**src/rtl/iic_mas_buf.sv**
```systemverilog
// Byte buffer and bit-rate stage in front of the IIC master: clk_ref divider,
// TX/RX byte FIFOs driven by the master's byte-boundary strobe, and an
// auto-release pulse for master_rw_done.
module iic_mas_buf #(
  parameter int unsigned DEPTH = 8,
  parameter int unsigned AW    = 3
) (
  input  logic          clk,
  input  logic          reset_n,
  input  logic [15:0]   prescale,
  input  logic          fifo_clr,
  input  logic          tx_wr,
  input  logic [7:0]    tx_wdata,
  input  logic          rx_rd,
  output logic [7:0]    rx_rdata,
  output logic [AW:0]   tx_level,
  output logic [AW:0]   rx_level,
  output logic          tx_full,
  output logic          rx_empty,
  output logic          tx_underrun,
  output logic          rx_overflow,
  input  logic          err_clr,
  input  logic [3:0]    cpu_command,
  input  logic          mast_iic_rw1,
  input  logic          master_rw_done,
  input  logic [7:0]    data_iicm_2_8032,
  output logic [7:0]    data_8032_2_iicm,
  output logic          rel_mst_rw,
  output logic          clk_ref
);

  localparam logic [AW:0] FullLvl = (AW + 1)'(DEPTH);

  // ---------------------------------------------------------------------------
  // Reference clock divider
  // ---------------------------------------------------------------------------
  logic [15:0] div_cnt_q, div_cnt_d;
  logic        clk_ref_q, clk_ref_d;

  // Count up to prescale, then wrap and toggle; a lowered prescale simply
  // forces the next cycle to be a toggle, so no sub-cycle pulse can appear.
  always_comb begin
    div_cnt_d = div_cnt_q + 16'd1;
    clk_ref_d = clk_ref_q;
    if (div_cnt_q >= prescale) begin
      div_cnt_d = '0;
      clk_ref_d = ~clk_ref_q;
    end
  end

  // Divider state register.
  always_ff @(posedge clk or negedge reset_n) begin
    if (!reset_n) begin
      div_cnt_q <= '0;
      clk_ref_q <= 1'b0;
    end else begin
      div_cnt_q <= div_cnt_d;
      clk_ref_q <= clk_ref_d;
    end
  end

  assign clk_ref = clk_ref_q;

  // ---------------------------------------------------------------------------
  // Edge detect on the byte strobe and on master_rw_done
  // ---------------------------------------------------------------------------
  logic rw1_q, rw_evt_q;
  logic done_q, rel_q;

  // One registered event per rising edge, regardless of how long the level lasts.
  always_ff @(posedge clk or negedge reset_n) begin
    if (!reset_n) begin
      rw1_q    <= 1'b0;
      rw_evt_q <= 1'b0;
      done_q   <= 1'b0;
      rel_q    <= 1'b0;
    end else begin
      rw1_q    <= mast_iic_rw1;
      rw_evt_q <= mast_iic_rw1 & ~rw1_q;
      done_q   <= master_rw_done;
      rel_q    <= master_rw_done & ~done_q;
    end
  end

  assign rel_mst_rw = rel_q;

  // ---------------------------------------------------------------------------
  // Transfer control
  // ---------------------------------------------------------------------------
  logic wr_mode, rd_mode;
  logic tx_empty, rx_full;
  logic tx_pop_req, tx_pop, tx_push;
  logic rx_push_req, rx_push, rx_pop;

  assign wr_mode = (cpu_command[1:0] == 2'b01);
  assign rd_mode = cpu_command[1];

  logic [AW:0] tx_lvl_q, tx_lvl_d;
  logic [AW:0] rx_lvl_q, rx_lvl_d;

  assign tx_empty = (tx_lvl_q == '0);
  assign tx_full  = (tx_lvl_q == FullLvl);
  assign rx_empty = (rx_lvl_q == '0);
  assign rx_full  = (rx_lvl_q == FullLvl);

  // A flush wins over every push and pop in the same cycle.
  assign tx_pop_req  = rw_evt_q & wr_mode & ~fifo_clr;
  assign tx_pop      = tx_pop_req & ~tx_empty;
  assign tx_push     = tx_wr & ~tx_full & ~fifo_clr;
  assign rx_push_req = rw_evt_q & rd_mode & ~fifo_clr;
  assign rx_push     = rx_push_req & ~rx_full;
  assign rx_pop      = rx_rd & ~rx_empty & ~fifo_clr;

  // ---------------------------------------------------------------------------
  // FIFO pointers, levels, flags and the transmit data register
  // ---------------------------------------------------------------------------
  logic [AW-1:0] tx_wr_ptr_q, tx_wr_ptr_d, tx_rd_ptr_q, tx_rd_ptr_d;
  logic [AW-1:0] rx_wr_ptr_q, rx_wr_ptr_d, rx_rd_ptr_q, rx_rd_ptr_d;
  logic          tx_underrun_q, tx_underrun_d;
  logic          rx_overflow_q, rx_overflow_d;
  logic [7:0]    tx_data_q, tx_data_d;
  logic [7:0]    tx_mem_q [DEPTH];
  logic [7:0]    rx_mem_q [DEPTH];

  // Next-state for pointers and levels; pointers wrap naturally at DEPTH.
  always_comb begin
    tx_wr_ptr_d = tx_wr_ptr_q;
    tx_rd_ptr_d = tx_rd_ptr_q;
    rx_wr_ptr_d = rx_wr_ptr_q;
    rx_rd_ptr_d = rx_rd_ptr_q;
    tx_lvl_d    = tx_lvl_q;
    rx_lvl_d    = rx_lvl_q;
    if (fifo_clr) begin
      tx_wr_ptr_d = '0;
      tx_rd_ptr_d = '0;
      rx_wr_ptr_d = '0;
      rx_rd_ptr_d = '0;
      tx_lvl_d    = '0;
      rx_lvl_d    = '0;
    end else begin
      if (tx_push) tx_wr_ptr_d = tx_wr_ptr_q + 1'b1;
      if (tx_pop)  tx_rd_ptr_d = tx_rd_ptr_q + 1'b1;
      if (rx_push) rx_wr_ptr_d = rx_wr_ptr_q + 1'b1;
      if (rx_pop)  rx_rd_ptr_d = rx_rd_ptr_q + 1'b1;
      if (tx_push && !tx_pop) tx_lvl_d = tx_lvl_q + 1'b1;
      if (!tx_push && tx_pop) tx_lvl_d = tx_lvl_q - 1'b1;
      if (rx_push && !rx_pop) rx_lvl_d = rx_lvl_q + 1'b1;
      if (!rx_push && rx_pop) rx_lvl_d = rx_lvl_q - 1'b1;
    end
  end

  // Sticky error flags; either clear beats a same-cycle set.
  always_comb begin
    tx_underrun_d = tx_underrun_q;
    rx_overflow_d = rx_overflow_q;
    if (fifo_clr || err_clr) begin
      tx_underrun_d = 1'b0;
      rx_overflow_d = 1'b0;
    end else begin
      if (tx_pop_req && tx_empty) tx_underrun_d = 1'b1;
      if (rx_push_req && rx_full) rx_overflow_d = 1'b1;
    end
  end

  // Transmit byte register: loads only on a real pop, so a flush leaves it alone.
  always_comb begin
    tx_data_d = tx_data_q;
    if (tx_pop) tx_data_d = tx_mem_q[tx_rd_ptr_q];
  end

  // Control state register.
  always_ff @(posedge clk or negedge reset_n) begin
    if (!reset_n) begin
      tx_wr_ptr_q   <= '0;
      tx_rd_ptr_q   <= '0;
      rx_wr_ptr_q   <= '0;
      rx_rd_ptr_q   <= '0;
      tx_lvl_q      <= '0;
      rx_lvl_q      <= '0;
      tx_underrun_q <= 1'b0;
      rx_overflow_q <= 1'b0;
      tx_data_q     <= 8'h00;
    end else begin
      tx_wr_ptr_q   <= tx_wr_ptr_d;
      tx_rd_ptr_q   <= tx_rd_ptr_d;
      rx_wr_ptr_q   <= rx_wr_ptr_d;
      rx_rd_ptr_q   <= rx_rd_ptr_d;
      tx_lvl_q      <= tx_lvl_d;
      rx_lvl_q      <= rx_lvl_d;
      tx_underrun_q <= tx_underrun_d;
      rx_overflow_q <= rx_overflow_d;
      tx_data_q     <= tx_data_d;
    end
  end

  // Storage arrays; cleared on reset so no stale byte survives a mid-transfer reset.
  always_ff @(posedge clk or negedge reset_n) begin
    if (!reset_n) begin
      for (int unsigned i = 0; i < DEPTH; i++) begin
        tx_mem_q[i] <= 8'h00;
        rx_mem_q[i] <= 8'h00;
      end
    end else begin
      if (tx_push) tx_mem_q[tx_wr_ptr_q] <= tx_wdata;
      if (rx_push) rx_mem_q[rx_wr_ptr_q] <= data_iicm_2_8032;
    end
  end

  assign tx_level         = tx_lvl_q;
  assign rx_level         = rx_lvl_q;
  assign tx_underrun      = tx_underrun_q;
  assign rx_overflow      = rx_overflow_q;
  assign data_8032_2_iicm = tx_data_q;
  // Show-ahead head of RX, forced to zero when nothing is stored.
  assign rx_rdata         = rx_empty ? 8'h00 : rx_mem_q[rx_rd_ptr_q];

endmodule

```
**config.mk**
```make
export PLATFORM = ihp-sg13g2
export DESIGN_NAME = iic_mas_buf
export DESIGN_NICKNAME = d
export VERILOG_FILES = /design/src/rtl/iic_mas_buf.sv
export SDC_FILE = /design/constraint.sdc
export NUM_CORES = 1
export LEC_CHECK = 0
export ABC_CLOCK_PERIOD_IN_PS = 3550
export BUFFER_PORTS_ARGS = -buffer_cell sg13g2_buf_1
export CORE_AREA = 20 20 183 186
export DETAILED_ROUTE_END_ITERATION = 10
export DIE_AREA = 0 0 203 206
export PLACE_DENSITY_LB_ADDON = 0.3
export SLEW_MARGIN = 40
export SYNTH_ARGS = -nofsm -noshare
export SYNTH_HDL_FRONTEND = slang
export SYNTH_SLANG_ARGS = --single-unit
```
**constraint.sdc**
```tcl
create_clock -name clk -period 3.55 [get_ports clk]
set_input_delay 0.71 -clock clk [delete_from_list [all_inputs] [get_ports clk]]
set_output_delay 0.71 -clock clk [all_outputs]
set_load 0.1 [all_outputs]
```
Word-level counts from Yosys, hierarchy flattened
Cells that the tools add are included.

Flip-flop bits (word level): 179. Bits of input ports: 44.

Add/sub/neg operators: 9. Magnitude comparators: 7. Equal/unequal tests: 3. Muxes and demuxes: 32. Bitwise operators: 24. Reductions and logical operators: 23.

Operators by type and width (count): $bwmux W64 (2); $mux W8 (7); $bmux W8 S3 (2); $demux W8 S3 (2); $mux W3 (8); $mux W4 (6); $add A16 B1 Y16 const B (1); $ge A16 B16 Y1 (1); $ge A4 B4 Y1 const B (4); $mux W16 (1); $not A3 Y4 (4); $add A3 B1 Y3 const B (4); $and A1 B1 Y1 (12); $reduce_bool A2 Y1 (6); $add A4 B1 Y4 const B (2); $eq A4 B4 Y1 const B (2); $logic_and A1 B1 Y1 (8); $logic_not A4 Y1 (2); $lt A4 B1 Y1 const B (2); $not A1 Y1 (8); $sub A4 B1 Y4 const B (2); $reduce_bool A3 Y1 (2); $logic_not A1 Y1 (4); $mux W1 (4); other kinds (2) (2).

Logic depth before layout (Yosys ltp)
Gate-level depths: netlist of run 1.

Depth after elaboration: 9. Gate-level depth with buffers: 10. Mapped depth without buffers: 6.

Worst setup path after synthesis of run 1
No wires, ideal clock.

Path kind: register to output. Start point: register rx_lvl_q[0] (netlist: rx_level[0]). End point: output rx_rdata[0]. Data arrival time: 1.655 ns. Required time: 2.840 ns. Path slack: 1.185 ns. Cell stages (with the launch flop): 5. Path buffers: 2. Path through: dfrbpq_1 -> buf_2 -> nor4_1 -> buf_2 -> a21oi_1.

Word-level cells in the longest chain between the ends: 2.

RTL lines: start: declaration (line 99) `logic [AW:0] rx_lvl_q, rx_lvl_d;`; start signal: assignment (line 189) `rx_lvl_q <= rx_lvl_d;`; $logic_not A4 Y1 (line 103) `assign rx_empty = (rx_lvl_q == '0);`; named net rx_empty (line 19) `output logic rx_empty,`; $mux W8 (line 215) `assign rx_rdata = rx_empty ? 8'h00 : rx_mem_q[rx_rd_ptr_q];`; end: declaration (line 15) `output logic [7:0] rx_rdata,`.

The timed path passes the listed nets, and every way through them passes these cells.

Worst setup path in the final report of run 1
Start point: register rx_lvl_q[0] (netlist: rx_level[0]). End point: output rx_empty.

Word-level cells in the longest chain between the ends: 1.

RTL lines (line): $logic_not A4 Y1 (103); end: declaration (19).

No other way between the ends.

==> flow_results.org, run 1 <==
** Place
- Worst Setup Slack post-DPL :: 1.10 ns
- Summed over all nets, the half-perimeter wirelength after detailed placement is about 19 mm.
- Buffers placed on the I/O ports in this run total between 70 and 80.
- The placed instances occupy a cell area of 0.0160 mm².
- In this run, placement finished with an instance count of 754.
- Routability-driven placement finished with a final weighted congestion of about 0.53.

** Synthesis
- Each instance of the synthesized netlist takes up on average approximately 23 µm².
- For this run, the number of Yosys warnings is 1.
- The cell area that synthesis handed to floorplanning was ~0.016 mm².
- Synth Register Bits :: between 150 and 200
- After technology mapping, the gate count stands at around 700.
- Area share of the largest cell type after synthesis :: a little under three fifths
- By area the synthesized netlist is led by sg13g2_dfrbpq_1 56%, sg13g2_mux2_1 15%, sg13g2_mux4_1 7.8%, sg13g2_a21oi_1 2.8%, sg13g2_xnor2_1 2.2%.
- The number of different library cells used by synthesis comes to 32.
- The most used flip-flop cell after synthesis is sg13g2_dfrbpq_1.
- The largest total area in the synthesized netlist belongs to sg13g2_dfrbpq_1.
- Sequential cells were found to cover around 56% of the synthesized design area.
- Counting every net in the synthesized netlist gives 734.

** Global routing
- Wire length of the first global-routing pass :: 41.2 mm
- Via count of the first global-routing pass :: a little over 6,000
- Remaining global-route overflow :: 0
- The number of antenna violations at the first check in global routing is 0.
- Largest net degree at the start of global routing :: 17
- Total routing resource utilization after global routing :: between 8 and 9%

** Hold path
- Path class of the lowest-slack min-delay path :: register to register

** Floorplanning
- The die covers 0.0418 mm².
- From bottom edge to top edge, the die measures ~210 µm.
- For this design the top-level I/O count stands at between 70 and 80.
- Effective utilization at floorplan :: about three fifths
- Die width :: between 200 and 250 µm
- Number of standard-cell rows in the floorplan :: 43
- The floorplan step defined a core boundary enclosing roughly 0.026 mm².
- Tapcells inserted :: 0

** Timing
- Setup TNS :: 0 ns
- Hold is met by ~0.23 ns.
- Final Hold Violating Endpoints :: 0
- For this run, the top clock speed supported by timing is ~380 MHz.
- Setup slack after layout :: 0.895 ns
- In the finished design, the share of the clock period the worst path needs comes to around 75%.
- The max-fanout violation count is 1.
- The number of max-slew violations in the final report is 0.
- Setup violations remaining at the end of the flow were counted as 0.
- RSZ-0062 raised after global routing :: no
- Slew at the pin closest to its max-slew limit :: roughly 0.85 ns
- Worst rel slew slack :: between 60 and 70%
- Fin Clk Skew :: about 0.0056 ns
- Shortest clock period the worst path allows after layout :: about 2.7 ns

** Route
- Vias/cell :: roughly 6.9
- Routed wl Metal3 :: 11.4 mm
- After detailed routing, the Metal4 layer carries roughly 530 µm of wire.
- Metal2 wire length :: between 10 and 15 mm
- Number of detailed-route iterations in the first pass :: 4
- Count of unresolved DRC violations after routing :: 0
- Top layer reached by signal wires :: Metal4
- Dividing the detail-routed wire length by the instance count gives 32.2 µm.
- Total via count after detailed routing :: between 5,000 and 6,000
- The detail route stage leaves a number of antenna-violating nets equal to 0.
- Summed over all layers, the routed wires come to 26.3 mm.
- The detailed router finished its first iteration with 300 violations.

** Setup path
- In this design, the stage delay of the slowest critical-path cell is approximately 0.67 ns.
- Highest fanout seen on the critical path :: 8
- Most frequent cell on the critical path :: sg13g2_buf_1
- Crit start category :: register
- At the worst endpoint, the arrival time is 1.95 ns.
- Category of the most critical setup path :: register to output port
- Required time at the endpoint of the critical path :: between 2 and 3 ns
- Library cell contributing the largest single delay on the critical path :: sg13g2_nor4_1
- Capturing element type of the critical path :: output port
- Worst path cell trace :: nor4_1 > buf_1 > buf_1
- Family with the most delay on the worst path :: simple AND/OR/NAND/NOR gates
- The number of buffers and inverters on the critical path is 2.

** CTS
- The H-tree was split into 5 levels.
- Clock latency on the worst-skew pair, taken at its later pin, is between 0.3 and 0.4 ns.
- TritonCTS built the clock tree.
- Clock tree synthesis inserted a total of just under 50 buffers.
- Once the clock tree was built, the setup fixing pass inserted 0 buffers.
- CTS placed an instance of sg13g2_buf_8 at the clock tree root.
- Clock transition at the register clock pins on the worst setup and hold paths after CTS :: roughly 0.030 ns
- The clock passes through at most 3 buffers.
- Quantity of gates resized following cts :: 0
- Clock tree synthesis found a total of 179 sinks.
- Number of buffers inserted for hold repair after clock tree synthesis :: 0

** Power and ir drop
- Static Leak :: 683 nW
- VDD sags by at most ~2300 µV.
- Power spread over the standard cell area amounts to between 300 and 400 mW/mm².
- Overall power consumption after layout is estimated at around 6.3 mW.

** Layout
- Diode count :: 0
- Area growth from synthesis to layout :: 12.4%
- Final core utilization :: between 60% and 70%
- The final layout contains about 850 nets.
- Number of filler cells placed in the layout :: between 1,000 and 1,500
- With fillers left out, the area of the finished cells amounts to between 0.015 and 0.02 mm².
- Proportion of layout cells with a drive suffix above 1 :: around 6.6%
- Non-filler instance count after layout :: roughly 800

** Status
- The run finished, with violations left.
- Violated checks :: fanout limit

** Run
- Max cap viols :: 0
-- where the power goes --
group | internal [mW] | total (mW) | switching, mW
combinational | 0.370 | 1.06 | 0.689
clock | 1.35 | 1.99 | 0.641
sequential | 3.13 | 3.27 | 0.139
-- final timing paths --
kind | from | endpoint | slack (ns) | depth (start not counted)
min in group asynchronous | reset_n | tx_mem_q[16]$_DFFE_PN0P_ | 0.70 | 1
max in group asynchronous | reset_n | rx_mem_q[31]$_DFFE_PN0P_ | 1.91 | 5
worst max-delay path | rx_level[0]$_DFFE_PN0P_ | rx_empty | 0.89 | 3
worst max register to register | rx_level[0]$_DFFE_PN0P_ | rx_mem_q[28]$_DFFE_PN0P_ | 1.71 | 6
worst min-delay path | rw1_q$_DFF_PN0_ | rw_evt_q$_DFF_PN0_ | 0.23 | 1
worst min register to register | rw1_q$_DFF_PN0_ | rw_evt_q$_DFF_PN0_ | 0.23 | 1
-- metal layers --
| metal | GRT usage [%] | up-vias |
|---|---|---|
| Metal1 | - | 2838 |
| Metal2 | 21.9 | 2693 |
| Metal3 | 12.8 | 90 |
| Metal4 | 0.0641 | 0 |
| Metal5 | 0 | - |
-- state kept, by name, indices dropped and copies added, names as in the netlist, 3 cells and up --
| signal | cells |
|---|---|
| rx_wr_ptr_q | 3 |
| rx_mem_q | 64 |
| rx_level | 4 |
| div_cnt_q | 16 |
| rx_rd_ptr_q | 3 |
| data_8032_2_iicm | 8 |
| tx_mem_q | 64 |
| tx_wr_ptr_q | 3 |
| tx_level | 4 |
| tx_rd_ptr_q | 3 |
-- final cells by class --
type	instances	area, µm²	share of cell area (%)
clock buffers	49	1500	8.56
clock inverters	13	70.8	0.403
inverters	17	92.5	0.527
multi-input cells	430	6200	35.3
flip-flops and latches	179	8770	49.9
repair buffers	128	933	5.31
-- logic make-up (layout without fill, tap and decap cells) --
kind of cell,count (synthesis),in the layout,share of synthesized area (%)
AO/OA/AOI/OAI,68,68,4.26
XOR/XNOR,35,35,3.25
buffers and inverters,81,207,4.20
flip-flops,179,179,56.1
multiplexers,162,162,22.9
AND/OR/NAND/NOR,165,165,9.26
-- cell usage after synthesis, types with 9 or more instances --
master           count
sg13g2_nor2_1       43
sg13g2_dfrbpq_1    179
sg13g2_nand3_1      10
sg13g2_mux2_1      130
sg13g2_nand2b_1     22
sg13g2_o21ai_1       9
sg13g2_buf_2        25
sg13g2_xnor2_1      24
sg13g2_xor2_1       11
sg13g2_inv_1        17
sg13g2_nor3_1       10
sg13g2_nor2b_1      21
sg13g2_nand2_1      28
sg13g2_a21oi_1      49
sg13g2_buf_1        34
sg13g2_mux4_1       32
-- worst register-to-register path, delay by kind of cell (launching register included) --
| kind | cells | stage delay [ns] |
|---|---|---|
| buffers and inverters | 1 | 0.26 |
| AND/OR/NAND/NOR | 3 | 0.79 |
| multiplexers | 1 | 0.20 |
| AO/OA/AOI/OAI | 1 | 0.22 |
| flip-flops | 1 | 0.26 |
-- layout by cell type (no fill, tap or decap), types with 4 or more instances in the layout --
cell / instances
sg13g2_a21oi_1: 49
sg13g2_a221oi_1: 7
sg13g2_and2_1: 5
sg13g2_and4_1: 4
sg13g2_buf_1: 126
sg13g2_buf_16: 16
sg13g2_buf_8: 33
sg13g2_dfrbpq_1: 179
sg13g2_inv_1: 30
sg13g2_mux2_1: 130
sg13g2_mux4_1: 32
sg13g2_nand2_1: 28
sg13g2_nand2b_1: 22
sg13g2_nand3_1: 10
sg13g2_nand4_1: 5
sg13g2_nor2_1: 43
sg13g2_nor2b_1: 21
sg13g2_nor3_1: 10
sg13g2_nor4_1: 4
sg13g2_o21ai_1: 9
sg13g2_or2_1: 4
sg13g2_xnor2_1: 24
sg13g2_xor2_1: 11
Note: power is estimated with default switching activity, not from simulation.
==> inputs of run 2 (changes only) <==
- ABC_CLOCK_PERIOD_IN_PS: 3550 -> 2380
- CORE_AREA: 20 20 183 186 -> 20 20 193 196
- DIE_AREA: 0 0 203 206 -> 0 0 213 216
- clock period: 3.55 -> 2.38 ns (I/O delays scaled with it)
==> run 2 against run 1 <==
The run still ends with fanout limit unresolved. Non-clock buffer count increased by 12. Sequential cell count unchanged. Critical path depth increased by 2. Highest routed layer is now Metal5. Cell count increased by 1.5%. Largest cell class unchanged. First-iteration DRC count decreased by 10%.
==> flow_results.org, run 2 (synthesized netlist as in run 1, its figures left out) <==
** Run
- The number of maximum-capacitance constraint violations came to 0 (unchanged).

** Route
- The total number of vias was 5,595 (-0.46%).
- The total Metal4 wirelength after detailed routing was 437 µm (-18%).
- Number of detailed-route iterations in the first pass :: 6 (+2)
- The post-route Metal2 wirelength is 14.7 mm (+2.4%).
- The post-detailed-routing wire length is 26.5 mm (+0.81%).
- The violation count after the first detailed-routing iteration came to 270 (-10%).
- Count of unresolved DRC violations after routing :: 0 (unchanged)
- The average detailed-routed wire length per instance came to 32.0 µm (-0.65%).
- Antenna-violating nets left :: 0 (unchanged)
- Vias/cell :: 6.76 (-1.9%)
- The total length of routed Metal3 wires is 11.4 mm (-0.43%).
- The highest layer touched by signal routing is Metal5.

** Layout
- Final core utilization :: 60.1% (-6.3 points)
- Leaving out fill and tap cells, the most frequent cell in the layout is sg13g2_dfrbpq_1.
- Area growth from synthesis to layout :: 13.1%
- The filler cell count was 1,405 (+22%).
- The final non-filler cell area was 0.0177 mm² (+0.63%).
- The filler-free cell count of the finished design came to 828 (+1.5%).
- Largest registers :: rx_mem_q (64), tx_mem_q (64), div_cnt_q (16)
- The fraction of layout instances using a drive strength above 1 is 7.73% (+1.1 points).
- Commonest cells after routing, fill and taps aside :: 179 x sg13g2_dfrbpq_1, 130 x sg13g2_mux2_1, 128 x sg13g2_buf_1
- Diode count :: 0 (unchanged)
- The number of nets at the end of the flow came to 861 (+1.4%).

** Global routing
- Number of antenna violations at the first check in global routing :: 0 (unchanged)
- The via count of the first global-routing pass was 6,011 (-0.68%).
- The global-route wire length before repair was 41.5 mm (+0.66%).
- Total routing resource utilization after global routing :: 7.73% (-0.67 points)
- Largest net degree at the start of global routing :: 17 (unchanged)
- Remaining global-route overflow :: 0 (unchanged)

** Status
- The flow ran to the end, but the final reports show violations.
- The final reports fail on fanout limit.

** Timing
- The number of hold violations in the final report was 0 (unchanged).
- Final worst path period share :: 91.7%
- Fin Clk Skew :: 0.00615 ns (+0.000592 ns)
- Final Max Tran Viols :: 0 (unchanged)
- Shortest clock period the worst path allows after layout :: around 2.2 ns
- The transition time of the tightest slew-check pin was 0.442 ns (-0.410 ns).
- Setup repair after global routing left no endpoint under its margin.
- Setup TNS :: 0 ns (unchanged)
- Final setup vio count :: 0 (unchanged)
- The max-fanout violation count came to 1 (unchanged).
- The headroom to the max-slew limit is 82.4% (+16 points).
- Static timing analysis puts the maximum clock frequency at roughly 460 MHz.
- Hold slack :: 0.205 ns (-0.0227 ns)
- The slack of the critical path was 0.197 ns (-0.698 ns).

** Setup path
- Required time at the endpoint of the critical path :: 1.90 ns (-0.94 ns)
- The signal on the critical path passes through buf_2 > mux4_1 > nand2b_1 > a21oi_1 > buf_2.
- Crit start category :: register
- STA classifies the critical path endpoint as an output port.
- The delay of the slowest cell on the worst path was 0.39 ns (-0.28 ns).
- Library cell contributing the largest single delay on the critical path :: sg13g2_dfrbpq_1
- Signal arrival time at the worst endpoint :: 1.71 ns (-0.24 ns)
- Most frequent cell on the critical path :: sg13g2_buf_2
- The highest fanout seen on the critical path came to 8 (unchanged).
- Length in cells of the worst reg-to-reg path :: 7 (+1)
- Category of the most critical setup path :: register to output port

** Power and ir drop
- The power consumption came to 9.41 mW (+49%).
- The ratio of total power to cell area was 532 mW/mm² (+48%).
- The reported leakage power is 859 nW (+26%).
- The peak ir drop on the vdd network is 4420 µV (+94%).

** CTS
- The H-tree depth came to 5 (unchanged).
- Buffer count from post-CTS setup fixing :: 0 (unchanged)
- TritonCTS built the clock tree.
- Number of buffers on the longest clock path :: 3 (unchanged)
- The post-cts resize count was 0 (unchanged).
- Number of buffers inserted during clock tree synthesis :: 49 (unchanged)
- Clock transition at the register clock pins on the worst setup and hold paths after CTS :: 0.03 ns (about the same)
- Clock latency of the later-clocked register in the worst-skew pair :: 0.37 ns (about the same)
- Root Buffer :: sg13g2_buf_8
- The CTS sink count is 179 (unchanged).
- The hold buffer count at cts came to 0 (unchanged).

** Hold path
- Path class of the lowest-slack min-delay path :: primary input to register
- The number of instances on the worst hold path is 1 (unchanged).

** Floorplanning
- The die area is 0.0460 mm² (+10%).
- The effective utilization at floorplan came to 53.2% (-5.9 points).
- The tap cell count came to 0 (unchanged).
- Die Y :: 216 µm (+4.9%)
- The placeable core region was 0.0294 mm² (+11%).
- Number of standard-cell rows in the floorplan :: 45 (+4.7%)
- The die span in x came to 213 µm (+4.9%).
- The number of placed I/O pins was 74 (unchanged).

** Place
- Cell area reported after detailed placement :: 0.0161 mm² (+0.69%)
- Cell count after placement :: 766 (+1.6%)
- The post-placement setup slack was 0.476 ns (-0.621 ns).
- Count of input and output buffers :: 71 (unchanged)
- The half-perimeter wire length of the detailed placement result came to 18.8 mm (-0.30%).
- The routability congestion estimate is 0.494 (-5.9%).
-- run 2: layout make-up --
cell class / count / area [µm²] / area share (%)
inverter: 17 / 92.5 / 0.523
multi-input combinational: 430 / 6200 / 35.1
clock buffer: 49 / 1500 / 8.51
timing repair buffer: 140 / 1040 / 5.90
clock inverter: 13 / 70.8 / 0.400
sequential: 179 / 8770 / 49.6
-- run 2: metal layers --
| metal | vias to the layer above | GRT usage (%) |
|---|---|---|
| Metal5 | - | 0 |
| Metal3 | 84 | 12.0 |
| Metal1 | 2861 | - |
| Metal2 | 2648 | 19.7 |
| Metal4 | 2 | 0 |
-- run 2: final timing paths --
| check | to | startpoint | slack (ns) |
|---|---|---|---|
| setup / recovery | rx_rdata[3] | rx_rd_ptr_q[2]$_DFFE_PN0P_ | 0.20 |
| hold / removal | done_q$_DFF_PN0_ | master_rw_done | 0.20 |
| setup reg to reg | tx_mem_q[58]$_DFFE_PN0P_ | tx_level[1]$_DFFE_PN0P_ | 0.67 |
| hold reg to reg | rw_evt_q$_DFF_PN0_ | rw1_q$_DFF_PN0_ | 0.23 |
| max in group asynchronous | rx_mem_q[20]$_DFFE_PN0P_ | reset_n | 1.28 |
| min in group asynchronous | data_8032_2_iicm[3]$_DFFE_PN0P_ | reset_n | 0.61 |
-- run 2: power breakdown --
part           switching [mW]  internal (mW)  total (mW)
clock network           0.946           2.01        2.96
logic                    1.02          0.566        1.58
registers               0.202           4.67        4.87
total                    2.16           7.24        9.41
-- run 2: critical path, delay by kind of cell, from the launching register on --
kind                   cells  cell delay (ns)
AND/OR/NAND/NOR            1             0.07
AO/OA/AOI/OAI              1             0.11
multiplexers               1             0.22
buffers and inverters      2             0.55
flip-flops                 1             0.39
==> inputs of run 3 (changes only) <==
- CELL_PAD_IN_SITES_DETAIL_PLACEMENT: unset -> 0
- CELL_PAD_IN_SITES_GLOBAL_PLACEMENT: unset -> 1
- CORE_AREA: 20 20 193 196 -> 20 20 208 211
- DIE_AREA: 0 0 213 216 -> 0 0 228 231
- SLEW_MARGIN: 40 -> unset
- TNS_END_PERCENT: unset -> 20
==> run 3 against run 2 <==
The flow still finishes with violations (fanout limit). Combinational power barely moved. Power is 0.17% higher. Critical path type unchanged. Clock skew rose by 0.00096 ns. Sequential share of layout area down 0.071 points. Final area grew 0.14%. Die area rose by 14%. Cell count grew 0.36%.
==> flow_results.org, run 3 (synthesized netlist as in run 1, its figures left out) <==
** Route
- Routed wl Metal3 :: 12.0 mm (+5.8%)
- The average detailed-routed wire length per instance is 32.8 µm (+2.3%).
- The number of nets with antenna violations after detailed routing was 0 (unchanged).
- The post-route Metal2 wirelength is 15.0 mm (+2.4%).
- The average vias per placed instance was 6.59 (-2.5%).
- The violation count after the first detailed-routing iteration was 218 (-19%).
- Routed length on Metal4 :: 150 µm (-66%)
- The number of detailed-route iterations in the first pass is 4 (-2).
- The total number of vias was 5,477 (-2.1%).
- Count of unresolved DRC violations after routing :: 0 (unchanged)
- Total detailed-routing wirelength :: 27.2 mm (+2.7%)

** CTS
- Number of buffers on the longest clock path :: 3 (unchanged)
- The CTS sink count was 179 (unchanged).
- Buffer count from post-CTS setup fixing :: 0 (unchanged)
- Root Buffer :: sg13g2_buf_8
- TritonCTS clock tree :: done
- The post-cts resize count came to 0 (unchanged).
- The clock transition at the register clock pins on the worst setup and hold paths after CTS is 0.03 ns (about the same).
- Clock latency of the later-clocked register in the worst-skew pair :: 0.37 ns (about the same)
- Level count of the clock H-tree :: 5 (unchanged)
- Number of buffers inserted during clock tree synthesis :: 49 (unchanged)
- The hold buffer count at cts came to 0 (unchanged).

** Status
- Run status :: finished with violations
- Violated checks :: fanout limit

** Power and ir drop
- Static Leak :: 1190 nW (+38%)
- Int Power :: 7.23 mW (-0.18%)
- The part of the total power dissipated in combinational logic is 16.8% (about the same).
- The ratio of total power to cell area was 532 mW/mm² (about the same).
- Worst ir drop on vdd :: 5520 µV (+25%)
- The register share of total power was 51.6% (-0.2 points).
- Sw Share :: 23.3% (+0.27 points)
- The reported net switching power came to 2.19 mW (+1.3%).
- Part of the power in the clock network :: 31.5% (about the same)

** Layout
- Compared with the post-synthesis result, the final layout area differs by 13.3%.
- Most common cell after layout, fill and taps aside :: sg13g2_dfrbpq_1
- Proportion of layout cells with a drive suffix above 1 :: 6.98% (-0.75 points)
- The filler cell count came to 1,851 (+32%).
- The library cells used most frequently in the layout, excluding fill and tap cells, are 179 x sg13g2_dfrbpq_1, 137 x sg13g2_buf_1, 130 x sg13g2_mux2_1.
- Register Area :: 0.00877 mm² (unchanged)
- The number of nets at the end of the flow came to 864 (+0.35%).
- Largest registers :: rx_mem_q (64), tx_mem_q (64), div_cnt_q (16)
- The area used by multi-input combinational logic was 0.00620 mm² (unchanged).
- The final cell utilization of the core is 50.9% (-9.2 points).
- Diode count :: 0 (unchanged)

** Timing
- The number of hold violations in the final report is 0 (unchanged).
- The final setup violation count came to 0 (unchanged).
- Max-fanout violation count :: 1 (unchanged)
- The worst clock skew came to 0.00711 ns (+0.000957 ns).
- Hold slack :: 0.200 ns (-0.00475 ns)
- Shortest clock period the worst path allows after layout :: 2.23 ns (+0.0435 ns)
- The transition time of the tightest slew-check pin was 0.436 ns (-0.00585 ns).
- The headroom to the max-slew limit was 82.6% (+0.23 points).
- The total negative slack for setup checks came to 0 ns (unchanged).
- Setup repair after global routing left no endpoint under its margin.
- The fmax was 449 MHz (-2.0%).
- Final Max Tran Viols :: 0 (unchanged)
- The portion of the clock cycle consumed by the worst path in the final layout was 93.5% (+1.8 points).

** Floorplanning
- The die area came to 0.0527 mm² (+14%).
- The placeable core region was 0.0348 mm² (+18%).
- Number of standard-cell rows in the floorplan :: 49 (+8.9%)
- Effective utilization at floorplan :: 44.9% (-8.2 points)
- Die Y :: 231 µm (+6.9%)
- Count of boundary I/O pins :: 74 (unchanged)
- Tapcells inserted :: 0 (unchanged)
- The die span in x came to 228 µm (+7.0%).

** Global routing
- The overall routing resource usage came to 6.96% (-0.76 points).
- The number of antenna violations at the first check in global routing came to 0 (unchanged).
- Remaining global-route overflow :: 0 (unchanged)
- The maximum number of pins on one net before global-route repair was 17 (unchanged).
- The global-route wire length before repair is 42.6 mm (+2.7%).
- The via count of the first global-routing pass came to 5,983 (-0.47%).

** Setup path
- In this run the worst setup path begins at rx_rd_ptr_q[2]$_DFFE_PN0P_.
- The worst setup path is captured at an output port.
- The endpoint arrival time on the critical path is 1.75 ns (+0.04 ns).
- The required time at the endpoint of the critical path was 1.90 ns (about the same).
- The worst setup path is of the register to output port kind.
- The worst register-to-register path begins at tx_level[1]$_DFFE_PN0P_.
- The highest fanout seen on the critical path is 8 (unchanged).
- The worst-case reg-to-reg path depth came to 7 (unchanged).
- Crit start category :: register
- The worst register-to-register path ends at tx_mem_q[11]$_DFFE_PN0P_.
- Reg-to-reg slack, setup :: 0.81 ns (+0.14 ns)

** Hold path
- The tightest min-delay check is of the primary input to register type.
- Worst Hold Path EP :: done_q$_DFF_PN0_
- Min-Delay Startpoint :: master_rw_done
- The number of instances on the worst hold path came to 1 (unchanged).

** Place
- The half-perimeter wire length of the detailed placement result came to 19.6 mm (+4.1%).
- The count of input and output buffers is 71 (unchanged).
- Routability congestion estimate :: 0.482 (-2.5%)

** Run
- Max cap viols :: 0 (unchanged)
==> run 3: cell count changes in the layout (fill, tap and decap cells not counted) <==
| cell | previous run | this run |
|---|---|---|
| sg13g2_buf_8 | 33 | 34 |
| sg13g2_buf_1 | 128 | 137 |
| sg13g2_buf_2 | 11 | 4 |
==> run 3: worst max-delay path by stage <==
stage | slack (ns) | to | cells after the start
finish | 0.15 | rx_rdata[3] | 5
CTS | 0.16 | rx_rdata[3] | 5
detailed placement | 0.48 | rx_mem_q[25]$_DFFE_PN0P_ | 7
global route | 0.05 | rx_rdata[0] | 4
floorplan | 0.25 | rx_rdata[0] | 4
global placement | 0.53 | rx_rdata[3] | 5
==> run 3: per-stage QoR <==
| step | setup slack (ns) | cell area [µm²] | cells | total power [mW] |
|---|---|---|---|---|
| after floorplan | 0.249 | 15600 | 690 | 6.14 |
| after CTS | 0.156 | 17700 | 831 | 9.47 |
| final | 0.154 | 17700 | 831 | 9.42 |
| after global routing | 0.0480 | 17700 | 831 | 9.75 |
| after global placement | 0.533 | 16100 | 769 | 6.45 |
| after detailed placement | 0.482 | 16100 | 769 | 6.49 |
==> run 3: power groups by stage <==
stage               Clock, mW  Combinational (mW)  Sequential (mW)
floorplan                   0                1.07             5.07
global placement            0                1.56             4.88
detailed placement          0                1.59             4.90
CTS                      3.01                1.60             4.87
global route             3.15                1.71             4.90
finish                   2.97                1.58             4.87
==> run 3: metal layers <==
layer | share of wire [%] | global-route usage (%) | up-vias
Metal1 | - | - | 2876
Metal2 | 55 | 17.3 | 2585
Metal3 | 44 | 11.1 | 16
Metal4 | 0.55 | 0 | 0
Metal5 | 0 | 0 | -
==> run 3: cell type report <==
type	instances	area share, %
sequential	179	49.5
multi-input combinational	430	35.0
clock buffer	49	8.50
timing repair buffer	143	6.04
inverter	17	0.523
clock inverter	13	0.400
==> run 3: critical path: stages, from the launching register on <==
cell and delay, ns:
sg13g2_dfrbpq_1 0.43, sg13g2_buf_2 0.22, sg13g2_mux4_1 0.17, sg13g2_nand2b_1 0.06, sg13g2_a21oi_1 0.13, sg13g2_buf_1 0.38
